<file path="src/rtl/mux_arb_pkg.sv">
// Shared constants for the 4-requester round-robin mux arbiter:
// FSM state encodings, requester count, select width and the reset value of "last".
package mux_arb_pkg;

  localparam int unsigned N_REQ = 4;
  localparam int unsigned SEL_W = 2;

  localparam logic [0:0] ST_IDLE = 1'b0;
  localparam logic [0:0] ST_OWN  = 1'b1;

  // last resets to 3 so that requester 0 is searched first
  localparam logic [SEL_W-1:0] LAST_RST = 2'd3;

  function automatic logic [N_REQ-1:0] sel_to_onehot(input logic [SEL_W-1:0] idx);
    logic [N_REQ-1:0] oh;
    oh = '0;
    oh[idx] = 1'b1;
    return oh;
  endfunction

endpackage

</file>
<file path="src/rtl/rr_pick4.sv">
// Combinational round-robin pick: first set req bit searching last+1, last+2,
// last+3, last (modulo 4).
module rr_pick4
  import mux_arb_pkg::*;
(
  input  logic [N_REQ-1:0] req,
  input  logic [SEL_W-1:0] last,
  output logic [SEL_W-1:0] win,
  output logic             found
);

  always_comb begin
    logic [SEL_W-1:0] idx;
    win   = '0;
    found = 1'b0;
    idx   = '0;
    for (int unsigned k = 1; k <= N_REQ; k++) begin
      idx = last + SEL_W'(k);
      if (!found && req[idx]) begin
        win   = idx;
        found = 1'b1;
      end
    end
  end

endmodule

</file>
<file path="src/rtl/mux4_rr_arbiter.sv">
// Round-robin arbiter for a shared 4:1 mux with registered one-hot grant/select.
// Optional per-owner hold limit: define MUX4_ARB_HOLD_LIMIT_EN.
module mux4_rr_arbiter
  import mux_arb_pkg::*;
#(
  parameter int HOLD_MAX = 8
) (
  input  logic       clk,
  input  logic       rst_n,
  input  logic [3:0] req,
  output logic [3:0] gnt,
  output logic [1:0] sel,
  output logic       busy,
  output logic       gnt_chg
);

  if (HOLD_MAX < 1) begin : g_hold_max_chk
    $error("HOLD_MAX must be at least 1");
  end

  logic [0:0]       state_q;
  logic [SEL_W-1:0] last_q;
  logic [N_REQ-1:0] pick_req;
  logic [SEL_W-1:0] win;
  logic             found;
  logic             keep;

  // Masking the current owner makes "found" mean "someone else is waiting";
  // when the owner has dropped req the mask changes nothing.
  assign pick_req = req & ~gnt;

  rr_pick4 u_pick (
    .req   (pick_req),
    .last  (last_q),
    .win   (win),
    .found (found)
  );

`ifdef MUX4_ARB_HOLD_LIMIT_EN
  localparam int unsigned CW = (HOLD_MAX < 2) ? 1 : $clog2(HOLD_MAX + 1);

  logic [CW-1:0] hold_cnt;
  logic          at_limit;

  assign at_limit = (hold_cnt == CW'(HOLD_MAX));
  assign keep     = (state_q == ST_OWN) && req[sel] && !(at_limit && found);

  // Counts owned cycles of the current grant; restarts at the limit when nobody waits.
  always_ff @(posedge clk or negedge rst_n) begin
    if (!rst_n) begin
      hold_cnt <= '0;
    end else if (keep) begin
      hold_cnt <= at_limit ? CW'(1) : hold_cnt + CW'(1);
    end else if (found) begin
      hold_cnt <= CW'(1);
    end else begin
      hold_cnt <= '0;
    end
  end
`else
  assign keep = (state_q == ST_OWN) && req[sel];
`endif

  always_ff @(posedge clk or negedge rst_n) begin
    if (!rst_n) begin
      state_q <= ST_IDLE;
      last_q  <= LAST_RST;
      gnt     <= '0;
      sel     <= '0;
      busy    <= 1'b0;
      gnt_chg <= 1'b0;
    end else if (keep) begin
      gnt_chg <= 1'b0;
    end else if (found) begin
      state_q <= ST_OWN;
      last_q  <= win;
      sel     <= win;
      gnt     <= sel_to_onehot(win);
      busy    <= 1'b1;
      gnt_chg <= 1'b1;
    end else begin
      state_q <= ST_IDLE;
      gnt     <= '0;
      busy    <= 1'b0;
      gnt_chg <= 1'b0;
    end
  end

endmodule

</file>
<file path="config.mk">
export PLATFORM = ihp-sg13g2
export DESIGN_NAME = mux4_rr_arbiter
export DESIGN_NICKNAME = d
export VERILOG_FILES = /design/src/rtl/mux_arb_pkg.sv /design/src/rtl/rr_pick4.sv /design/src/rtl/mux4_rr_arbiter.sv
export SDC_FILE = /design/constraint.sdc
export NUM_CORES = 1
export LEC_CHECK = 0
export ABC_AREA = 1
export BUFFER_PORTS_ARGS = -buffer_cell sg13g2_buf_2
export CAP_MARGIN = 40
export CORE_AREA = 20 20 83 86
export DETAILED_ROUTE_END_ITERATION = 8
export DIE_AREA = 0 0 103 106
export GPL_TIMING_DRIVEN = 0
export PLACE_DENSITY = 0.54
export RECOVER_POWER = 50
export SYNTH_ARGS = -nofsm -noshare
export SYNTH_HDL_FRONTEND = slang
export SYNTH_SLANG_ARGS = --single-unit
</file>
<file path="constraint.sdc">
create_clock -name clk -period 1.3 [get_ports clk]
set_input_delay 0.065 -clock clk [delete_from_list [all_inputs] [get_ports clk]]
set_output_delay 0.065 -clock clk [all_outputs]
set_load 0.005 [all_outputs]
</file>
==> reports/results.ini, run 1 <==
[outcome]
run_status=complete, no violations

[cells_and_area]
multi_input_area_sq_um=602
total_inserted_antenna_cells=0
layout.area.seq_sq_um=490
fill_cells=267
number_of_nets_in_the_finished_design=117
area_delta_synth_final_pct=12.3
drive_gt1_share_pct=26.6

[yosys]
synth-main-ff-cell=sg13g2_dfrbpq_1
proportion_of_netlist_area_held_by_the_largest_area_contributor_pct=41.5
post-synth-top-count-cell=sg13g2_nand2_1
yosys_warnings=1
netlist_instances=92
syn_avg_cell_area_sq_um=12.8
mappedNetlistArea_sq_um=1180
yosys_register_bits=10
post_synth_main_area_contributors=sg13g2_dfrbpq_1, sg13g2_nand2_1, sg13g2_nand3_1
seq_area_frac_synth_pct=41.5
netlist_top_cells_count=sg13g2_nand2_1, sg13g2_nand3_1, sg13g2_dfrbpq_1
yosysUniqueCellTypes=16
synth_nets=98
synth_top_cell_by_area=sg13g2_dfrbpq_1

[hold_path]
worstHoldPathType=in -> async

[cts]
clock_sinks=10
clock_latency_ns=0.16
clkSlewWorstSetupHoldPaths_ns=0.05
cts_buffer_depth=2
ctsHtreeMaxLevel=1
post_cts.resized_instances=0
cts_post_setup_buffers_inserted=0
tritoncts=done
clk_root_buffer_cell=sg13g2_buf_2
ctsHoldBuffers=0
tritoncts.num_buffers=3

[route]
detail_route.iter0.violations=41
via_count=598
routed_wl_mm=2.18
drt_first_pass_iters=3
route.detailed.vias_per_inst=5.49
route.detailed.drc=0
route.antenna.remaining_nets=0
avgRoutedWirePerCell_um=20.0

[timing]
fin_skew_ns=0.000638
worst_slew_pin_slew_ns=0.225
timing.final.max_slew_violations=0
final_hold_viol_count=0
timing.final.setup_violations=0
finalSetupTns_ns=0
final.period_utilization_pct=90.3
max_slew_margin_pct=91.0
rsz0062_at_grt=false
pins_over_their_fanout_limit=0
post-route-min-period_ns=1.17
fmax_ghz=0.852

[die]
floorplan.core_area_sq_um=3770
io-pin-count=14
dieHeight_um=106
tapCellCount=0
die_w_um=103
placement_rows=16
initial_core_util_pct=31.2
die_area_sq_um=10900

[worst_setup_path]
timing.setup.critical_path_class=reg -> reg
arrival_ns=1.22
critPathCaptureType=flop
required_ns=1.35
start_kind=flop
critical_path.max_fanout=7

[placement]
detailed_place_hpwl_mm=1.82
gp_congestion=0.493
io_buffers=13

[run]
cap_viol_max_count=0

[global_routing]
grt_pass1_vias=666
grt_overflow_total=0
antenna_found_initial=0
grt_start_max_net_pins=9
grt.total_usage_pct=3.02
wire_length_of_the_first_global_routing_pass_mm=3.62

==> per-stage QoR <==
| stage | std cells | setup slack [ns] | instance area [sq um] | hold slack (ns) | utilization, % |
|---|---|---|---|---|---|
| floorplan | 92 | 0.287 | 1180 | 0.162 | - |
| global placement | 105 | 0.143 | 1300 | 0.289 | 34.4 |
| detailed placement | 106 | 0.143 | 1300 | 0.255 | 34.6 |
| CTS | 109 | 0.122 | 1330 | 0.0865 | 35.3 |
| global route | 109 | 0.00244 | 1320 | 0.123 | 35.1 |
| finish | 109 | 0.126 | 1320 | 0.112 | 35.1 |
==> cells in the final DEF (no fill, tap or decap), types with 3 or more instances in the layout <==
cell              n
sg13g2_a21oi_1    4
sg13g2_nand3_1   12
sg13g2_inv_4      3
sg13g2_buf_2     12
sg13g2_o21ai_1    6
sg13g2_inv_2      3
sg13g2_nor2_2     5
sg13g2_nand2_1   28
sg13g2_buf_1      5
sg13g2_nand2_2    5
sg13g2_inv_1      6
sg13g2_nor2_1     5
sg13g2_dfrbpq_1  10
==> sequential cells by signal, indices dropped and copies added, names as in the netlist <==
register and flops:
state_q 1, sel 2, gnt_chg 1, gnt 4, last_q 2
==> worst max-delay path, cell delays in order, from the launching register on <==
cell and delay [ns]:
sg13g2_dfrbpq_1 0.28, sg13g2_inv_4 0.07, sg13g2_nand3_1 0.06, sg13g2_nand2_1 0.08, sg13g2_inv_2 0.04, sg13g2_nand2_2 0.08, sg13g2_nor2_1 0.09, sg13g2_nand2_2 0.07
sg13g2_nor2_2 0.07, sg13g2_nor2_2 0.06, sg13g2_nor2_2 0.07, sg13g2_nand2_1 0.05, sg13g2_nand2_1 0.03
==> metal layers <==
metal	vias up	track usage, %	share of wire [%]	routed length (um)
Metal1	333	-	-	-
Metal2	261	6.90	49	1070
Metal3	4	5.40	51	1110
Metal4	0	0	0.23	5
Metal5	-	0	0	0
==> final timing paths <==
check | start | endpoint | slack (ns) | cells past startpoint
setup reg to reg | last_q[0]$_DFFE_PN1P_ | gnt[3]$_DFFE_PN0N_ | 0.13 | 12
hold / removal | rst_n | state_q$_DFFE_PN0N_ | 0.11 | 1
max in group asynchronous | rst_n | last_q[0]$_DFFE_PN1P_ | 0.90 | 2
hold reg to reg | gnt[3]$_DFFE_PN0N_ | gnt[3]$_DFFE_PN0N_ | 0.32 | 2
min in group clk | req[0] | state_q$_DFFE_PN0N_ | 0.27 | 5
setup / recovery | last_q[0]$_DFFE_PN1P_ | gnt[3]$_DFFE_PN0N_ | 0.13 | 12
==> kinds of logic after synthesis <==
kind of cell,count (synthesis),synth area share (%)
compound gates,10,7.69
buf+inv,12,7.38
xor+xnor,1,1.23
simple gates,59,42.2
flops,10,41.5
==> area by class of cell <==
type | instances | area share (%)
repair buffers | 14 | 8.90
multi-input cells | 70 | 45.5
flip-flops and latches | 10 | 37.0
clock buffers | 3 | 2.05
inverters | 12 | 6.58
Power of run 1 is not shown: default switching activity piles up to over one toggle a cycle in this logic, so the estimate is an artifact.
==> inputs of run 2 (changes only) <==
==> constraint.sdc (replaced) <==
create_clock -name clk -period 1.5 [get_ports clk]
set_input_delay 0.075 -clock clk [delete_from_list [all_inputs] [get_ports clk]]
set_output_delay 0.075 -clock clk [all_outputs]
set_load 0.005 [all_outputs]
==> reports/results.ini, run 2 (same netlist as run 1, synthesis figures left out) <==
[outcome]
run_status=complete, no violations

[timing]
worst_slew_pin_slew_ns=0.225
final_hold_viol_count=0
final.period_utilization_pct=78.3
pins_over_their_fanout_limit=0
fmax_ghz=0.852
timing.final.max_slew_violations=0
max_slew_margin_pct=91.0
finalSetupTns_ns=0
fin_skew_ns=0.000638
post-route-min-period_ns=1.17
timing.final.setup_violations=0
rsz0062_at_grt=false
fin_hold_ws_ns=0.122

[worst_setup_path]
timing.setup.critical_path_class=reg -> reg
critPathCaptureType=flop
arrival_ns=1.22
cpPeakStageDelay_ns=0.28
critical_path.max_fanout=7
critical_path_buf_inv_count=2
cpMaxStageDelayCell=sg13g2_dfrbpq_1
cell_chain_of_the_critical_path=inv_4, nand3_1, nand2_1, inv_2, nand2_2, nor2_1, nand2_2, nor2_2, nor2_2, nor2_2, nand2_1, nand2_1
start_kind=flop
required_ns=1.55
worst_path_dominant_cell_family=simple AND/OR/NAND/NOR gates

[die]
io-pin-count=14
floorplan.core_area_sq_um=3770
die_w_um=103
placement_rows=16
die_area_sq_um=10900
tapCellCount=0
initial_core_util_pct=31.2
dieHeight_um=106

[cells_and_area]
most-common-layout-cells=sg13g2_nand2_1, sg13g2_nand3_1, sg13g2_buf_2, sg13g2_dfrbpq_1
area_delta_synth_final_pct=12.2
layout_top_registers=gnt (4), last_q (2), sel (2)
total_inserted_antenna_cells=0
layout.cells.most_common=sg13g2_nand2_1
drive_gt1_share_pct=25.7
largest_register_ff_count=4
biggest_register=gnt
number_of_nets_in_the_finished_design=117

[global_routing]
grt_pass1_vias=666
grt_overflow_total=0
grt.total_usage_pct=3.02
antenna_found_initial=0
grt_start_max_net_pins=9
wire_length_of_the_first_global_routing_pass_mm=3.62

[placement]
detailed_place_hpwl_mm=1.82
gp_congestion=0.493
io_buffers=13

[route]
route.detailed.drc=0
via_count=600
detail_route.iter0.violations=24
avgRoutedWirePerCell_um=20.0
route.detailed.vias_per_inst=5.50
route.antenna.remaining_nets=0
drt_first_pass_iters=3
routed_wl_mm=2.18

[cts]
ctsHoldBuffers=0
cts_post_setup_buffers_inserted=0
ctsHtreeMaxLevel=1
clock_sinks=10
clk_root_buffer_cell=sg13g2_buf_2
clock_latency_ns=0.16
tritoncts.num_buffers=3
tritoncts=done
post_cts.resized_instances=0
cts_buffer_depth=2
clkSlewWorstSetupHoldPaths_ns=0.05

[hold_path]
worstHoldPathType=in -> async

[run]
cap_viol_max_count=0

-- run 2: cell count changes in the layout (fill, tap and decap cells not counted) --
cell and delta:
sg13g2_buf_1 +1, sg13g2_buf_2 -1
-- run 2: cell type report --
class | instances | area [sq um]
fillers | 268 | 2450
flip-flops and latches | 10 | 490
clock buffers | 3 | 27.2
multi-input cells | 70 | 602
inverters | 12 | 87.1
repair buffers | 14 | 116
-- run 2: through the flow --
stage	cells	setup WS [ns]	instance area, sq um	util, %
2_1_floorplan	92	0.487	1180	-
3_3_place_gp	105	0.343	1300	34.4
3_5_place_dp	106	0.343	1300	34.6
4_1_cts	109	0.322	1330	35.3
5_1_grt	109	0.202	1320	35.0
6_report	109	0.326	1320	35.0
-- run 2: path summary, 6_finish.rpt --
check	from	endpoint	slack (ns)	cells after the start
hold reg to reg	gnt[3]$_DFFE_PN0N_	gnt[3]$_DFFE_PN0N_	0.32	2
setup / recovery	last_q[0]$_DFFE_PN1P_	gnt[3]$_DFFE_PN0N_	0.33	12
setup reg to reg	last_q[0]$_DFFE_PN1P_	gnt[3]$_DFFE_PN0N_	0.33	12
min in group clk	req[0]	state_q$_DFFE_PN0N_	0.28	5
max in group asynchronous	rst_n	last_q[0]$_DFFE_PN1P_	1.09	2
hold / removal	rst_n	state_q$_DFFE_PN0N_	0.12	1
-- run 2: routing by layer --
layer / global-route usage (%) / wire, um / share of wire, %
Metal4: 0 / 5 / 0.23
Metal5: 0 / 0 / 0
Metal2: 6.90 / 1070 / 49
Metal3: 5.40 / 1110 / 51
Power of run 2 is left out for the same reason.
==> inputs of run 3 (changes only) <==
--- a/config.mk
+++ b/config.mk
@@ -12,7 +12,7 @@
 export DETAILED_ROUTE_END_ITERATION = 8
 export DIE_AREA = 0 0 103 106
 export GPL_TIMING_DRIVEN = 0
-export PLACE_DENSITY = 0.54
+export PLACE_DENSITY = 0.55
 export RECOVER_POWER = 50
 export SYNTH_ARGS = -nofsm -noshare
 export SYNTH_HDL_FRONTEND = slang
==> constraint.sdc (replaced) <==
create_clock -name clk -period 1 [get_ports clk]
set_input_delay 0.05 -clock clk [delete_from_list [all_inputs] [get_ports clk]]
set_output_delay 0.05 -clock clk [all_outputs]
set_load 0.005 [all_outputs]
==> reports/results.ini, run 3 (same netlist as run 1, synthesis figures left out) <==
[outcome]
run_status=finished, violations left
failing_checks=negative setup slack

[cells_and_area]
biggest_register=gnt
layout_top_registers=gnt (4), last_q (2), sel (2)
most-common-layout-cells=sg13g2_nand2_1, sg13g2_buf_2, sg13g2_buf_1, sg13g2_nand3_1, sg13g2_nand2_2
drive_gt1_share_pct=36.1
total_inserted_antenna_cells=0
area_delta_synth_final_pct=23.8
number_of_nets_in_the_finished_design=129
layout.cells.most_common=sg13g2_nand2_1
post-route-util_pct=38.7
largest_register_ff_count=4
layoutNonFillerInstCount=122

[route]
detail_route.iter0.violations=29
route.detailed.drc=0
route.antenna.remaining_nets=0
routedLengthmetal2_mm=1.22
metal4_wirelength_um=8
avgRoutedWirePerCell_um=19.7
routed_wl_mm=2.40
drt_first_pass_iters=4
metal3RoutedLength_mm=1.17
route.detailed.vias_per_inst=5.30
via_count=647

[placement]
detailedPlace.worstSlack_ns=-0.0904
io_buffers=13
detailed_place_hpwl_mm=1.81
dp_cells=106
gp_congestion=0.495

[timing]
pins_over_their_fanout_limit=0
final.period_utilization_pct=110
max_slew_margin_pct=90.6
post-route-min-period_ns=1.10
worst_slew_pin_slew_ns=0.236
fin_skew_ns=0.00355
fmax_ghz=0.906
rsz0062_at_grt=true
layout_setup_ws_ns=-0.104
final_hold_viol_count=0
timing.final.setup_violations=9
timing.final.max_slew_violations=0

[worst_setup_path]
critical_path.max_fanout=7
arrival_ns=1.16
timing.critical_path.to=gnt[1]$_DFFE_PN0N_
critPathCaptureType=flop
worst_setup_startpoint=last_q[0]$_DFFE_PN1P_
start_kind=flop
worstReg2RegEnd=gnt[1]$_DFFE_PN0N_
setup.reg_to_reg.worst_slack_ns=-0.10
r2r_cells=12
timing.setup.critical_path_class=reg -> reg
required_ns=1.05
crit-reg2reg-launch=last_q[0]$_DFFE_PN1P_

[die]
die_area_sq_um=10900
floorplan.core_area_sq_um=3770
die_w_um=103
placement_rows=16
tapCellCount=0
dieHeight_um=106
initial_core_util_pct=31.2
io-pin-count=14

[cts]
clkSlewWorstSetupHoldPaths_ns=0.07
clock_sinks=10
clk_root_buffer_cell=sg13g2_buf_2
clock_latency_ns=0.16
tritoncts=done
ctsHtreeMaxLevel=1
ctsHoldBuffers=0
tritoncts.num_buffers=3
cts_buffer_depth=2

[global_routing]
grt_start_max_net_pins=9
antenna_found_initial=0
grt_pass1_vias=718
grt_overflow_total=0
wire_length_of_the_first_global_routing_pass_mm=3.95
grt.total_usage_pct=3.24

[hold_path]
worstHoldPathType=in -> async

[run]
cap_viol_max_count=0

## run 3: changes by cell type in the layout (fill, tap and decap cells not counted)
cell / delta
sg13g2_buf_1: +8
sg13g2_buf_2: +5
sg13g2_dfrbpq_1: -4
sg13g2_dfrbpq_2: +4
sg13g2_nand2_1: -4
sg13g2_nand2_2: +4
sg13g2_nor2_1: -2
sg13g2_nor2_2: +2
sg13g2_a21oi_1: -1
sg13g2_a21oi_2: +1
## run 3: final cells by class
| type | instances | area [sq um] |
|---|---|---|
| Fill cell | 264 | 2310 |
| Multi-Input combinational cell | 70 | 630 |
| Sequential cell | 10 | 497 |
| Timing Repair Buffer | 26 | 212 |
| Inverter | 12 | 87.1 |
| Clock buffer | 4 | 34.5 |
## run 3: timing repair
item                                    CTS  global route
setup buffers                            11             1
gates cloned                              0             0
resized for setup                         6             4
endpoints found under the setup margin    8             9
pin swaps                                 7             3
## run 3: how the worst min path moves through the flow
stage | slack, ns | depth (start not counted) | startpoint | to
finish | 0.1 | 1 | rst_n | sel[0]$_DFFE_PN0P_
global route | 0.1 | 1 | rst_n | sel[0]$_DFFE_PN0P_
CTS | 0.06 | 1 | rst_n | sel[0]$_DFFE_PN0P_
detailed placement | 0.24 | 1 | rst_n | sel[0]$_DFFE_PN0P_
global placement | 0.27 | 1 | gnt_chg$_DFF_PN0_ | gnt_chg
floorplan | 0.15 | 0 | rst_n | gnt[0]$_DFFE_PN0N_
## run 3: through the flow
step	instance area, sq um	setup TNS (ns)	hold WS (ns)
5_1_grt	1460	-1.47	0.0977
6_report	1460	-0.635	0.0998
2_1_floorplan	1180	0	0.147
3_3_place_gp	1300	-0.475	0.274
4_1_cts	1440	-0.454	0.0650
3_5_place_dp	1310	-0.455	0.236
## run 3: routing by layer
layer | part of all wire (%) | GRT usage [%] | up-vias
Metal3 | 49 | 5.83 | 4
Metal5 | 0 | 0 | -
Metal1 | - | - | 358
Metal2 | 51 | 7.31 | 285
Metal4 | 0.33 | 0 | 0
## run 3: worst max-delay path, stage by stage (launching register included)
cell and delay (ns):
sg13g2_dfrbpq_2 0.24, sg13g2_inv_4 0.05, sg13g2_nand3_1 0.15, sg13g2_nand2_2 0.07, sg13g2_inv_2 0.03, sg13g2_nand2_2 0.06
sg13g2_nor2_2 0.04, sg13g2_nand2_2 0.04, sg13g2_nor2_2 0.04, sg13g2_buf_1 0.07, sg13g2_nor3_1 0.12, sg13g2_nand2_2 0.06
sg13g2_nand2_1 0.03
Power of run 3 is left out for the same reason.
